`config.mk`:
```
export PLATFORM = ihp-sg13g2
export DESIGN_NAME = walk_phase_timer_flat
export DESIGN_NICKNAME = d
export VERILOG_FILES = /design/src/rtl/walk_phase_timer_if.sv /design/src/rtl/walk_phase_timer.sv /design/src/flat_wrapper.sv
export SDC_FILE = /design/constraint.sdc
export NUM_CORES = 1
export LEC_CHECK = 0
export BUFFER_PORTS_ARGS = -buffer_cell sg13g2_buf_2
export CORE_UTILIZATION = 55
export CTS_CLUSTER_DIAMETER = 30
export CTS_CLUSTER_SIZE = 5
export DETAILED_ROUTE_END_ITERATION = 10
export PLACE_DENSITY = 0.84
export SYNTH_ARGS = -nofsm -noshare
export SYNTH_HDL_FRONTEND = slang
export SYNTH_SLANG_ARGS = --single-unit
```
`constraint.sdc`:
```
create_clock -name clk -period 2.7 [get_ports clk]
set_input_delay 0.405 -clock clk [delete_from_list [all_inputs] [get_ports clk]]
set_output_delay 0.405 -clock clk [all_outputs]
set_load 0.01 [all_outputs]
```
`src/rtl/walk_phase_timer_if.sv`:
```
// Controller-side handshake bundle for the walk-phase timer.
// master drives the button and strobes; slave returns the phase status.
interface walk_phase_timer_if;
  logic       walk_btn;
  logic       start;
  logic       abort;
  logic [6:0] ten_sec;
  logic       walk_req;
  logic       walk_active;
  logic       walk_done;

  modport master (
    output walk_btn, start, abort,
    input  ten_sec, walk_req, walk_active, walk_done
  );

  modport slave (
    input  walk_btn, start, abort,
    output ten_sec, walk_req, walk_active, walk_done
  );
endinterface

```
`src/rtl/walk_phase_timer.sv`:
```
// Pedestrian walk-phase time base: latches a request, counts 0.1 s ticks once granted, pulses walk_done at the end.
// Outputs decode registered state, so they follow the causing input by one cycle; start/abort are strobes with no backpressure.
module walk_phase_timer #(
  parameter int CLK_HZ      = 100_000_000,
  parameter int TICK_HZ     = 10,
  parameter int PHASE_TICKS = 100
) (
  input logic               clk,
  input logic               rst_n,
  walk_phase_timer_if.slave bus
);
  localparam int              DIV      = CLK_HZ / TICK_HZ;
  localparam int              PW       = (DIV > 1) ? $clog2(DIV) : 1;
  localparam logic [PW-1:0]   DIV_LAST = PW'(DIV - 1);
  localparam logic [6:0]      TEN_LAST = 7'(PHASE_TICKS - 1);

  typedef enum logic [1:0] {
    IDLE = 2'd0,
    REQ  = 2'd1,
    WALK = 2'd2,
    DONE = 2'd3
  } state_t;

  state_t        state_q;
  state_t        state_nxt;
  logic [PW-1:0] presc_q;
  logic [6:0]    ten_q;
  logic          pending_q;
  logic          tick;
  logic          last_tick;

  assign tick      = (state_q == WALK) && (presc_q == DIV_LAST);
  assign last_tick = tick && (ten_q == TEN_LAST);

  always_ff @(posedge clk or negedge rst_n) begin
    if (!rst_n) begin
      state_q <= IDLE;
    end else begin
      state_q <= state_nxt;
    end
  end

  // A request left over from an aborted phase is replayed straight out of IDLE.
  always_comb begin
    state_nxt = state_q;
    case (state_q)
      IDLE: if (bus.walk_btn || pending_q) state_nxt = REQ;
      REQ:  if (bus.start) state_nxt = WALK;
      WALK: begin
        if (bus.abort) begin
          state_nxt = IDLE;
        end else if (last_tick) begin
          state_nxt = DONE;
        end
      end
      DONE: state_nxt = (pending_q || bus.walk_btn) ? REQ : IDLE;
      default: state_nxt = IDLE;
    endcase
  end

  always_comb begin
    bus.walk_req    = 1'b0;
    bus.walk_active = 1'b0;
    bus.walk_done   = 1'b0;
    case (state_q)
      REQ:     bus.walk_req    = 1'b1;
      WALK:    bus.walk_active = 1'b1;
      DONE:    bus.walk_done   = 1'b1;
      default: ;
    endcase
  end

  assign bus.ten_sec = ten_q;

  // Prescaler is held at zero outside WALK so the first tick lands DIV cycles after entry.
  always_ff @(posedge clk or negedge rst_n) begin
    if (!rst_n) begin
      presc_q <= '0;
    end else if ((state_q == WALK) && !tick) begin
      presc_q <= presc_q + PW'(1);
    end else begin
      presc_q <= '0;
    end
  end

  always_ff @(posedge clk or negedge rst_n) begin
    if (!rst_n) begin
      ten_q <= '0;
    end else if (state_q != WALK || bus.abort || last_tick) begin
      ten_q <= '0;
    end else if (tick) begin
      ten_q <= ten_q + 7'd1;
    end
  end

  always_ff @(posedge clk or negedge rst_n) begin
    if (!rst_n) begin
      pending_q <= 1'b0;
    end else if (state_q == WALK) begin
      if (bus.walk_btn) pending_q <= 1'b1;
    end else if (state_q == IDLE || state_q == DONE) begin
      pending_q <= 1'b0;
    end
  end
endmodule

```
`src/flat_wrapper.sv`:
```
// flat-port wrapper written by rule: the top's interface ports become plain ports
module walk_phase_timer_flat 
#(
  parameter int CLK_HZ      = 100_000_000,
  parameter int TICK_HZ     = 10,
  parameter int PHASE_TICKS = 100
)
  (clk, rst_n, bus_walk_btn, bus_start, bus_abort, bus_ten_sec, bus_walk_req, bus_walk_active, bus_walk_done);
  walk_phase_timer_if bus_i ();
  input logic clk;
  input logic rst_n;
  input wire logic [$bits(bus_i.walk_btn)-1:0] bus_walk_btn;
  input wire logic [$bits(bus_i.start)-1:0] bus_start;
  input wire logic [$bits(bus_i.abort)-1:0] bus_abort;
  output wire logic [$bits(bus_i.ten_sec)-1:0] bus_ten_sec;
  output wire logic [$bits(bus_i.walk_req)-1:0] bus_walk_req;
  output wire logic [$bits(bus_i.walk_active)-1:0] bus_walk_active;
  output wire logic [$bits(bus_i.walk_done)-1:0] bus_walk_done;
  assign bus_i.walk_btn = bus_walk_btn;
  assign bus_i.start = bus_start;
  assign bus_i.abort = bus_abort;
  assign bus_ten_sec = bus_i.ten_sec;
  assign bus_walk_req = bus_i.walk_req;
  assign bus_walk_active = bus_i.walk_active;
  assign bus_walk_done = bus_i.walk_done;
  walk_phase_timer #(.CLK_HZ(CLK_HZ), .TICK_HZ(TICK_HZ), .PHASE_TICKS(PHASE_TICKS)) u_core (.clk(clk), .rst_n(rst_n), .bus(bus_i));
endmodule
```
==> impl_metrics.csv, run 1 <==
group,metric,value,unit
die,tapCellCount,0,
sta,slew_headroom,87.1,%
grt,grt_max_degree,9,
clocking,clk_pin_slew_worst_paths,40,ps
clocking,htreeDepth,3,
power,seqPwrFrac,66.9,%
die,boundaryPins,15,
hold_path,hold_path_end,"u_core.presc_q[0]",
sta,setup_viol,0,
sta,worst_pin_slew,323,ps
route,wl_per_cell,24.3,um
route,viasPerCell,6.27,
power,power_frac_clock,22.6,%
sta,period_needed,1470,ps
die,initial_utilization,58.5,%
clocking,clkSinkCount,34,
grt,grt_pass1_wl,8640,um
sta,drv_fanout,0,
sta,rsz0062_at_grt,"false",
finish,nFillCells,277,
grt,grt_pass1_vias,1423,
yosys,ys_seq_area_share,52.6,%
power,p_int,895,uW
yosys,syn_area_per_cell,17.7,um^2
placed_design,numPortBuffers,14,
yosys,yosys_most_used_dff,"dfrbpq_1",
sta,fin_crit_sh,54.4,%
clocking,hold_buffers,0,
die,core-area,5410,um^2
power,p_per_area,321,nW/um^2
route,ant_nets,0,
worst_setup_path,crit_required,2790,ps
die,dieHeight,111,um
yosys,ys_ff_latch,34,
grt,antenna_found_initial,0,
yosys,syn_inst,179,
worst_setup_path,path_max_fanout,8,
route,num_vias,1322,
die,die_area,12300,um^2
sta,finalHoldViolations,0,
die,die_x,111,um
yosys,yosysTopAreaCellShare,52.6,%
power,leakage,0.137,uW
power,swShare,19.0,%
hold_path,hold_class,"flop to flop",
sta,finalClockSkew,4.51,ps
clocking,cts_tree,"done",
grt,overflow,0,
hold_path,whs_path_depth,1,
grt,grt_usage,6.36,%
route,drt_iter0_drc,116,
yosys,netlist_area,3170,um^2
clocking,insertion_delay,210,ps
worst_setup_path,regToRegStartpoint,"u_core.presc_q[1]",
clocking,clockBufferDepth,2,
clocking,postCtsSetupBuffers,0,
worst_setup_path,end_kind,"flop",
hold_path,hold_path_startpoint,"u_core.presc_q[0]",
power,vdd_drop_max,2.09,mV
finish,layout-drive-gt1-share,13.3,%
flow_run,maxCapViolations,0,
route,routed_wl,5120,um
worst_setup_path,worst-setup-path-type,"flop to flop",
route,drc,0,
power,power.share.combinational,10.5,%
outcome,outcome,"finished, final reports clean",
clocking,ctsResizeCount,0,
sta,max_freq,681,MHz
sta,drv_slew,0,
yosys,syn-num-nets,184,
yosys,yosysTopAreaCell,"dfrbpq_1",
yosys,yosysWarnings,1,
finish,area_delta_synth_final,8.54,%
yosys,synthTopCellsByArea,"dfrbpq_1, nor2_1, xor2_1",
worst_setup_path,ff2ff_setup_slack,1230,ps
worst_setup_path,crit_arrival,1560,ps
finish,fin_nets,212,
die,row_count,19,
yosys,yosys.cell_count.top_type,"nor2_1",
sta,tns,0,ps
worst_setup_path,start_kind,"flop",
placed_design,hpwl,3900,um
yosys,synthTopCellsByCount,"nor2_1, dfrbpq_1, xor2_1",
finish,final_util,63.5,%
clocking,numCtsBuffers,9,
power,p_sw,209,uW
yosys,ys_types,30,
finish,n_antenna_cell,0,
placed_design,gp_congestion,0.503,
worst_setup_path,reg2regPathDepth,6,
worst_setup_path,reg2reg_to,"u_core.presc_q[17]",
clocking,clock-root-buffer,"buf_4",
route,dr.pass1.iters,4,
[stage by stage]
| step | cell area, um^2 | total power (uW) | hold WS [ps] | instances | setup slack, ps |
|---|---|---|---|---|---|
| 2_1_floorplan | 3170 | 835 | 289 | 179 | 1460 |
| 3_3_place_gp | 3270 | 852 | 307 | 196 | 1340 |
| 3_5_place_dp | 3270 | 864 | 324 | 196 | 1250 |
| 4_1_cts | 3440 | 1110 | 337 | 211 | 1240 |
| 5_1_grt | 3440 | 1150 | 355 | 211 | 1100 |
| 6_report | 3440 | 1100 | 334 | 211 | 1230 |
[layout make-up]
class | instances | area [um^2] | share of cell area (%)
multi-input cells | 135 | 1400 | 40.6
clock inverters | 6 | 32.7 | 0.950
flip-flops and latches | 34 | 1670 | 48.5
clock buffers | 9 | 131 | 3.80
repair buffers | 22 | 185 | 5.39
inverters | 5 | 27.2 | 0.792
[cell usage in the layout (no fill, tap or decap), types with 2 or more instances in the layout]
cell type,synthesis,routed
nor4_1,2,2
o21ai_1,2,2
and2_1,6,6
dfrbpq_1,34,34
nand2b_1,2,2
xor2_1,17,17
nor3_2,3,3
nor2_1,38,38
nand2_1,12,12
a21oi_1,4,4
nor2b_1,3,3
buf_4,1,9
and3_1,2,2
inv_1,5,11
nor3_1,6,6
a21o_1,2,2
nand3_1,8,8
and4_1,3,3
nand4_1,8,8
mux2_1,4,4
buf_2,1,14
xnor2_1,7,7
buf_1,1,8
[critical path, cell delays in order, from the launching register on]
cell      delay, ps
dfrbpq_1        230
and4_1          200
nand4_1         230
or3_1           300
nand2_2         120
buf_1           190
nor2_1           80
[state kept, by name, summed over array words and instances (netlist names)]
| register | flops |
|---|---|
| u_core.pending_q | 1 |
| u_core.bus.ten_sec | 7 |
| u_core.presc_q | 24 |
| u_core.state_q | 2 |
[power groups by stage]
| stage | Sequential (uW) | Clock (uW) | Combinational (uW) |
|---|---|---|---|
| after floorplan | 741 | 0 | 93.9 |
| after global placement | 743 | 0 | 109 |
| after detailed placement | 746 | 0 | 118 |
| after CTS | 738 | 255 | 117 |
| after global routing | 741 | 279 | 130 |
| final | 739 | 250 | 116 |
[kinds of logic (layout without fill, tap and decap cells)]
kind of cell / count (synthesis) / count (layout) / share of synthesized area [%]
AO/OA/AOI/OAI: 9 / 9 / 2.86
AND/OR/NAND/NOR: 98 / 98 / 27.9
multiplexers: 4 / 4 / 2.29
XOR/XNOR: 24 / 24 / 11.0
buffers and inverters: 10 / 42 / 3.32
flip-flops: 34 / 34 / 52.6
[worst max-delay path by stage]
| stage | start | to | slack [ps] | cells past startpoint |
|---|---|---|---|---|
| finish | u_core.presc_q[1] | u_core.presc_q[17] | 1230 | 6 |
| global placement | u_core.presc_q[0] | u_core.presc_q[22] | 1340 | 6 |
| global route | u_core.presc_q[0] | u_core.presc_q[15] | 1100 | 6 |
| CTS | u_core.presc_q[0] | u_core.presc_q[15] | 1240 | 6 |
| floorplan | u_core.presc_q[1] | u_core.bus.ten_sec[4] | 1460 | 6 |
| detailed placement | u_core.presc_q[0] | u_core.presc_q[15] | 1250 | 6 |
[routing by layer]
metal | part of all wire, % | global-route usage [%] | wire length, um | vias to the layer above
Metal1 | - | - | - | 688
Metal2 | 56 | 17.9 | 2850 | 600
Metal3 | 40 | 8.48 | 2050 | 34
Metal4 | 4.3 | 0.353 | 219 | 0
Metal5 | 0 | 0 | 0 | -
Note: power is estimated with default switching activity, not from simulation.
==> run 2, diff against run 1 <==
--- a/config.mk
+++ b/config.mk
@@ -5,12 +5,13 @@
 export SDC_FILE = /design/constraint.sdc
 export NUM_CORES = 1
 export LEC_CHECK = 0
+export ABC_AREA = 1
 export BUFFER_PORTS_ARGS = -buffer_cell sg13g2_buf_2
-export CORE_UTILIZATION = 55
+export CORE_UTILIZATION = 52
 export CTS_CLUSTER_DIAMETER = 30
 export CTS_CLUSTER_SIZE = 5
 export DETAILED_ROUTE_END_ITERATION = 10
-export PLACE_DENSITY = 0.84
+export PLACE_DENSITY = 0.83
 export SYNTH_ARGS = -nofsm -noshare
 export SYNTH_HDL_FRONTEND = slang
 export SYNTH_SLANG_ARGS = --single-unit
==> constraint.sdc (replaced) <==
create_clock -name clk -period 1.2 [get_ports clk]
set_input_delay 0.18 -clock clk [delete_from_list [all_inputs] [get_ports clk]]
set_output_delay 0.18 -clock clk [all_outputs]
set_load 0.01 [all_outputs]
==> run 2 against run 1 <==
  * The flow now finishes with violations (negative setup slack)
  * First-iteration DRC count shrank 16%
  * Via count grew 18%
  * Power grew to 2.5 times the previous value
  * Synthesized area shrank 5.6%
  * Global-route usage shrank 0.076 points
==> impl_metrics.csv, run 2 <==
group,metric,value,unit
route,ant_nets,0,
sta,fin_crit_sh,129,%
route,drt_iter0_drc,97,
finish,layout_commonest_cell,"buf_1",
yosys,yosys_most_used_dff,"dfrbpq_1",
route,wl_metal2,3010,um
route,dr.pass1.iters,4,
worst_setup_path,crit_arrival,1660,ps
yosys,syn-num-nets,205,
grt,overflow,0,
die,die_area,12300,um^2
die,tapCellCount,0,
die,die_x,111,um
die,row_count,19,
yosys,yosys.cell_count.top_type,"nor2_1",
sta,setup_viol,31,
clocking,numCtsBuffers,9,
clocking,clockBufferDepth,2,
flow_run,maxCapViolations,0,
power,p_per_area,722,nW/um^2
yosys,yosysTopAreaCell,"dfrbpq_1",
worst_setup_path,path_max_fanout,4,
yosys,ys_seq_area_share,55.7,%
yosys,syn_area_per_cell,14.9,um^2
yosys,netlist_area,2990,um^2
worst_setup_path,worst-setup-path-type,"flop to flop",
clocking,clock-root-buffer,"buf_4",
finish,final_area,3870,um^2
yosys,ys_types,19,
hold_path,hold_class,"input pin to flop",
yosys,synthTopCellsByCount,"nor2_1, dfrbpq_1, inv_1",
sta,rsz0062_at_grt,"true",
sta,worst_pin_slew,226,ps
clocking,clkSinkCount,34,
hold_path,hold_path_end,"u_core.pending_q",
sta,max_freq,644,MHz
route,routed_wl,5230,um
yosys,yosysWarnings,1,
power,leakage,0.114,uW
route,num_vias,1565,
finish,nFillCells,260,
clocking,htreeDepth,3,
grt,antenna_found_initial,0,
die,core-area,5410,um^2
yosys,synthMuxAreaShare,0,%
worst_setup_path,regToRegStartpoint,"u_core.presc_q[2]",
route,drc,0,
sta,period_needed,1550,ps
yosys,yosys.area_share.simple,34.7,%
yosys,yosysTopAreaCellShare,55.7,%
grt,grt_max_degree,9,
yosys,synth_compound_area_share,2.91,%
sta,drv_fanout,0,
finish,largest_register_ffs,24,
finish,regMostFlops,"u_core.presc_q",
yosys,ys_ff_latch,34,
outcome,violations,"negative setup slack",
finish,final_cell_mix,"buf_1, nor2_1, inv_1, dfrbpq_1",
grt,grt_usage,6.28,%
sta,setup_slack,-354,ps
clocking,insertion_delay,220,ps
clocking,hold_buffers,0,
yosys,synthTopCellsByArea,"dfrbpq_1, nor2_1, nor3_1",
grt,grt_pass1_wl,8510,um
route,metal4_wirelength,136,um
placed_design,gp_congestion,0.485,
clocking,cts_tree,"done",
hold_path,whs_path_depth,3,
sta,finalClockSkew,7.47,ps
worst_setup_path,start_kind,"flop",
worst_setup_path,reg2regPathDepth,11,
route,viasPerCell,5.36,
sta,tns,-4160,ps
route,dr_wl_metal3,2070,um
finish,n_antenna_cell,0,
worst_setup_path,end_kind,"flop",
grt,grt_pass1_vias,1522,
placed_design,dp_slack,-331,ps
power,vdd_drop_max,13.0,mV
placed_design,numPortBuffers,14,
outcome,outcome,"finished with violations",
worst_setup_path,crit_required,1300,ps
placed_design,hpwl,3830,um
finish,layout-drive-gt1-share,22.3,%
yosys,synth_comb_area_leader,"simple AND/OR/NAND/NOR gates",
sta,finalHoldViolations,0,
worst_setup_path,ff2ff_setup_slack,-350,ps
yosys,syn_inst,200,
route,wl_per_cell,17.9,um
finish,area_delta_synth_final,29.6,%
worst_setup_path,reg2reg_to,"u_core.presc_q[23]",
sta,drv_slew,0,
die,initial_utilization,55.2,%
power,total_power,2800,uW
die,dieHeight,111,um
sta,slew_headroom,91.0,%
yosys,synth_xor_area_share,0,%
finish,final_util,71.5,%
die,boundaryPins,15,
finish,fin_nets,293,
clocking,clk_pin_slew_worst_paths,40,ps
placed_design,place_area,3550,um^2
hold_path,hold_path_startpoint,"bus_walk_btn",
run 2: cell types whose count changed after synthesis, sizes merged, moves of 6 or more:
cell	before	now
xnor2	7	0
inv	5	34
xor2	17	0
nand2	13	22
nor3	9	31
nor2	38	46
and2	6	0
run 2: cells by family after synthesis:
| family | Yosys count |
|---|---|
| flip-flops | 34 |
| buffers and inverters | 36 |
| AO/OA/AOI/OAI | 9 |
| AND/OR/NAND/NOR | 121 |
run 2: worst max path at each step:
stage | startpoint | endpoint | cells past startpoint
floorplan | u_core.presc_q[1] | u_core.presc_q[23] | 11
global placement | u_core.presc_q[1] | u_core.presc_q[21] | 11
detailed placement | u_core.presc_q[2] | u_core.presc_q[21] | 11
CTS | u_core.presc_q[1] | u_core.presc_q[23] | 11
global route | u_core.presc_q[1] | u_core.presc_q[23] | 11
finish | u_core.presc_q[2] | u_core.presc_q[23] | 11
run 2: metal layers:
| metal | up-vias | part of all wire [%] | track usage, % |
|---|---|---|---|
| Metal5 | - | 0.29 | 0 |
| Metal2 | 670 | 58 | 16.8 |
| Metal3 | 39 | 40 | 9.30 |
| Metal1 | 849 | - | - |
| Metal4 | 7 | 2.6 | 0 |
run 2: cell type report:
type                            instances  area, um^2  share of cell area, %
Clock buffer                            9         131                   3.37
Clock inverter                          6        32.7                  0.843
Inverter                               34         196                   5.06
Multi-Input combinational cell        130        1220                   31.6
Sequential cell                        34        1670                   43.1
Timing Repair Buffer                   79         619                   16.0
run 2: power by group:
part	internal (uW)	switching (uW)
clock	289	266
combinational	217	321
sequential	1670	33.2
run 2: timing repair:
| action | CTS | global route |
|---|---|---|
| setup buffers | 5 | 3 |
| resized for setup | 10 | 16 |
| pin swaps | 6 | 7 |
| setup endpoints to repair | 31 | 31 |
| gates cloned | 0 | 0 |
run 2: critical path, stage by stage (launching register included):
cell	delay, ps
dfrbpq_1	190
inv_2	40
nor3_2	110
nand4_1	180
nor3_2	130
nand4_1	160
nor3_2	110
nand3_1	130
nor3_2	180
nand2_2	90
nand2b_2	40
nor2b_2	90
run 2: through the flow:
step,hold slack [ps],cells
final,160,292
after CTS,149,289
after detailed placement,298,270
after global placement,291,270
after floorplan,247,200
after global routing,148,292
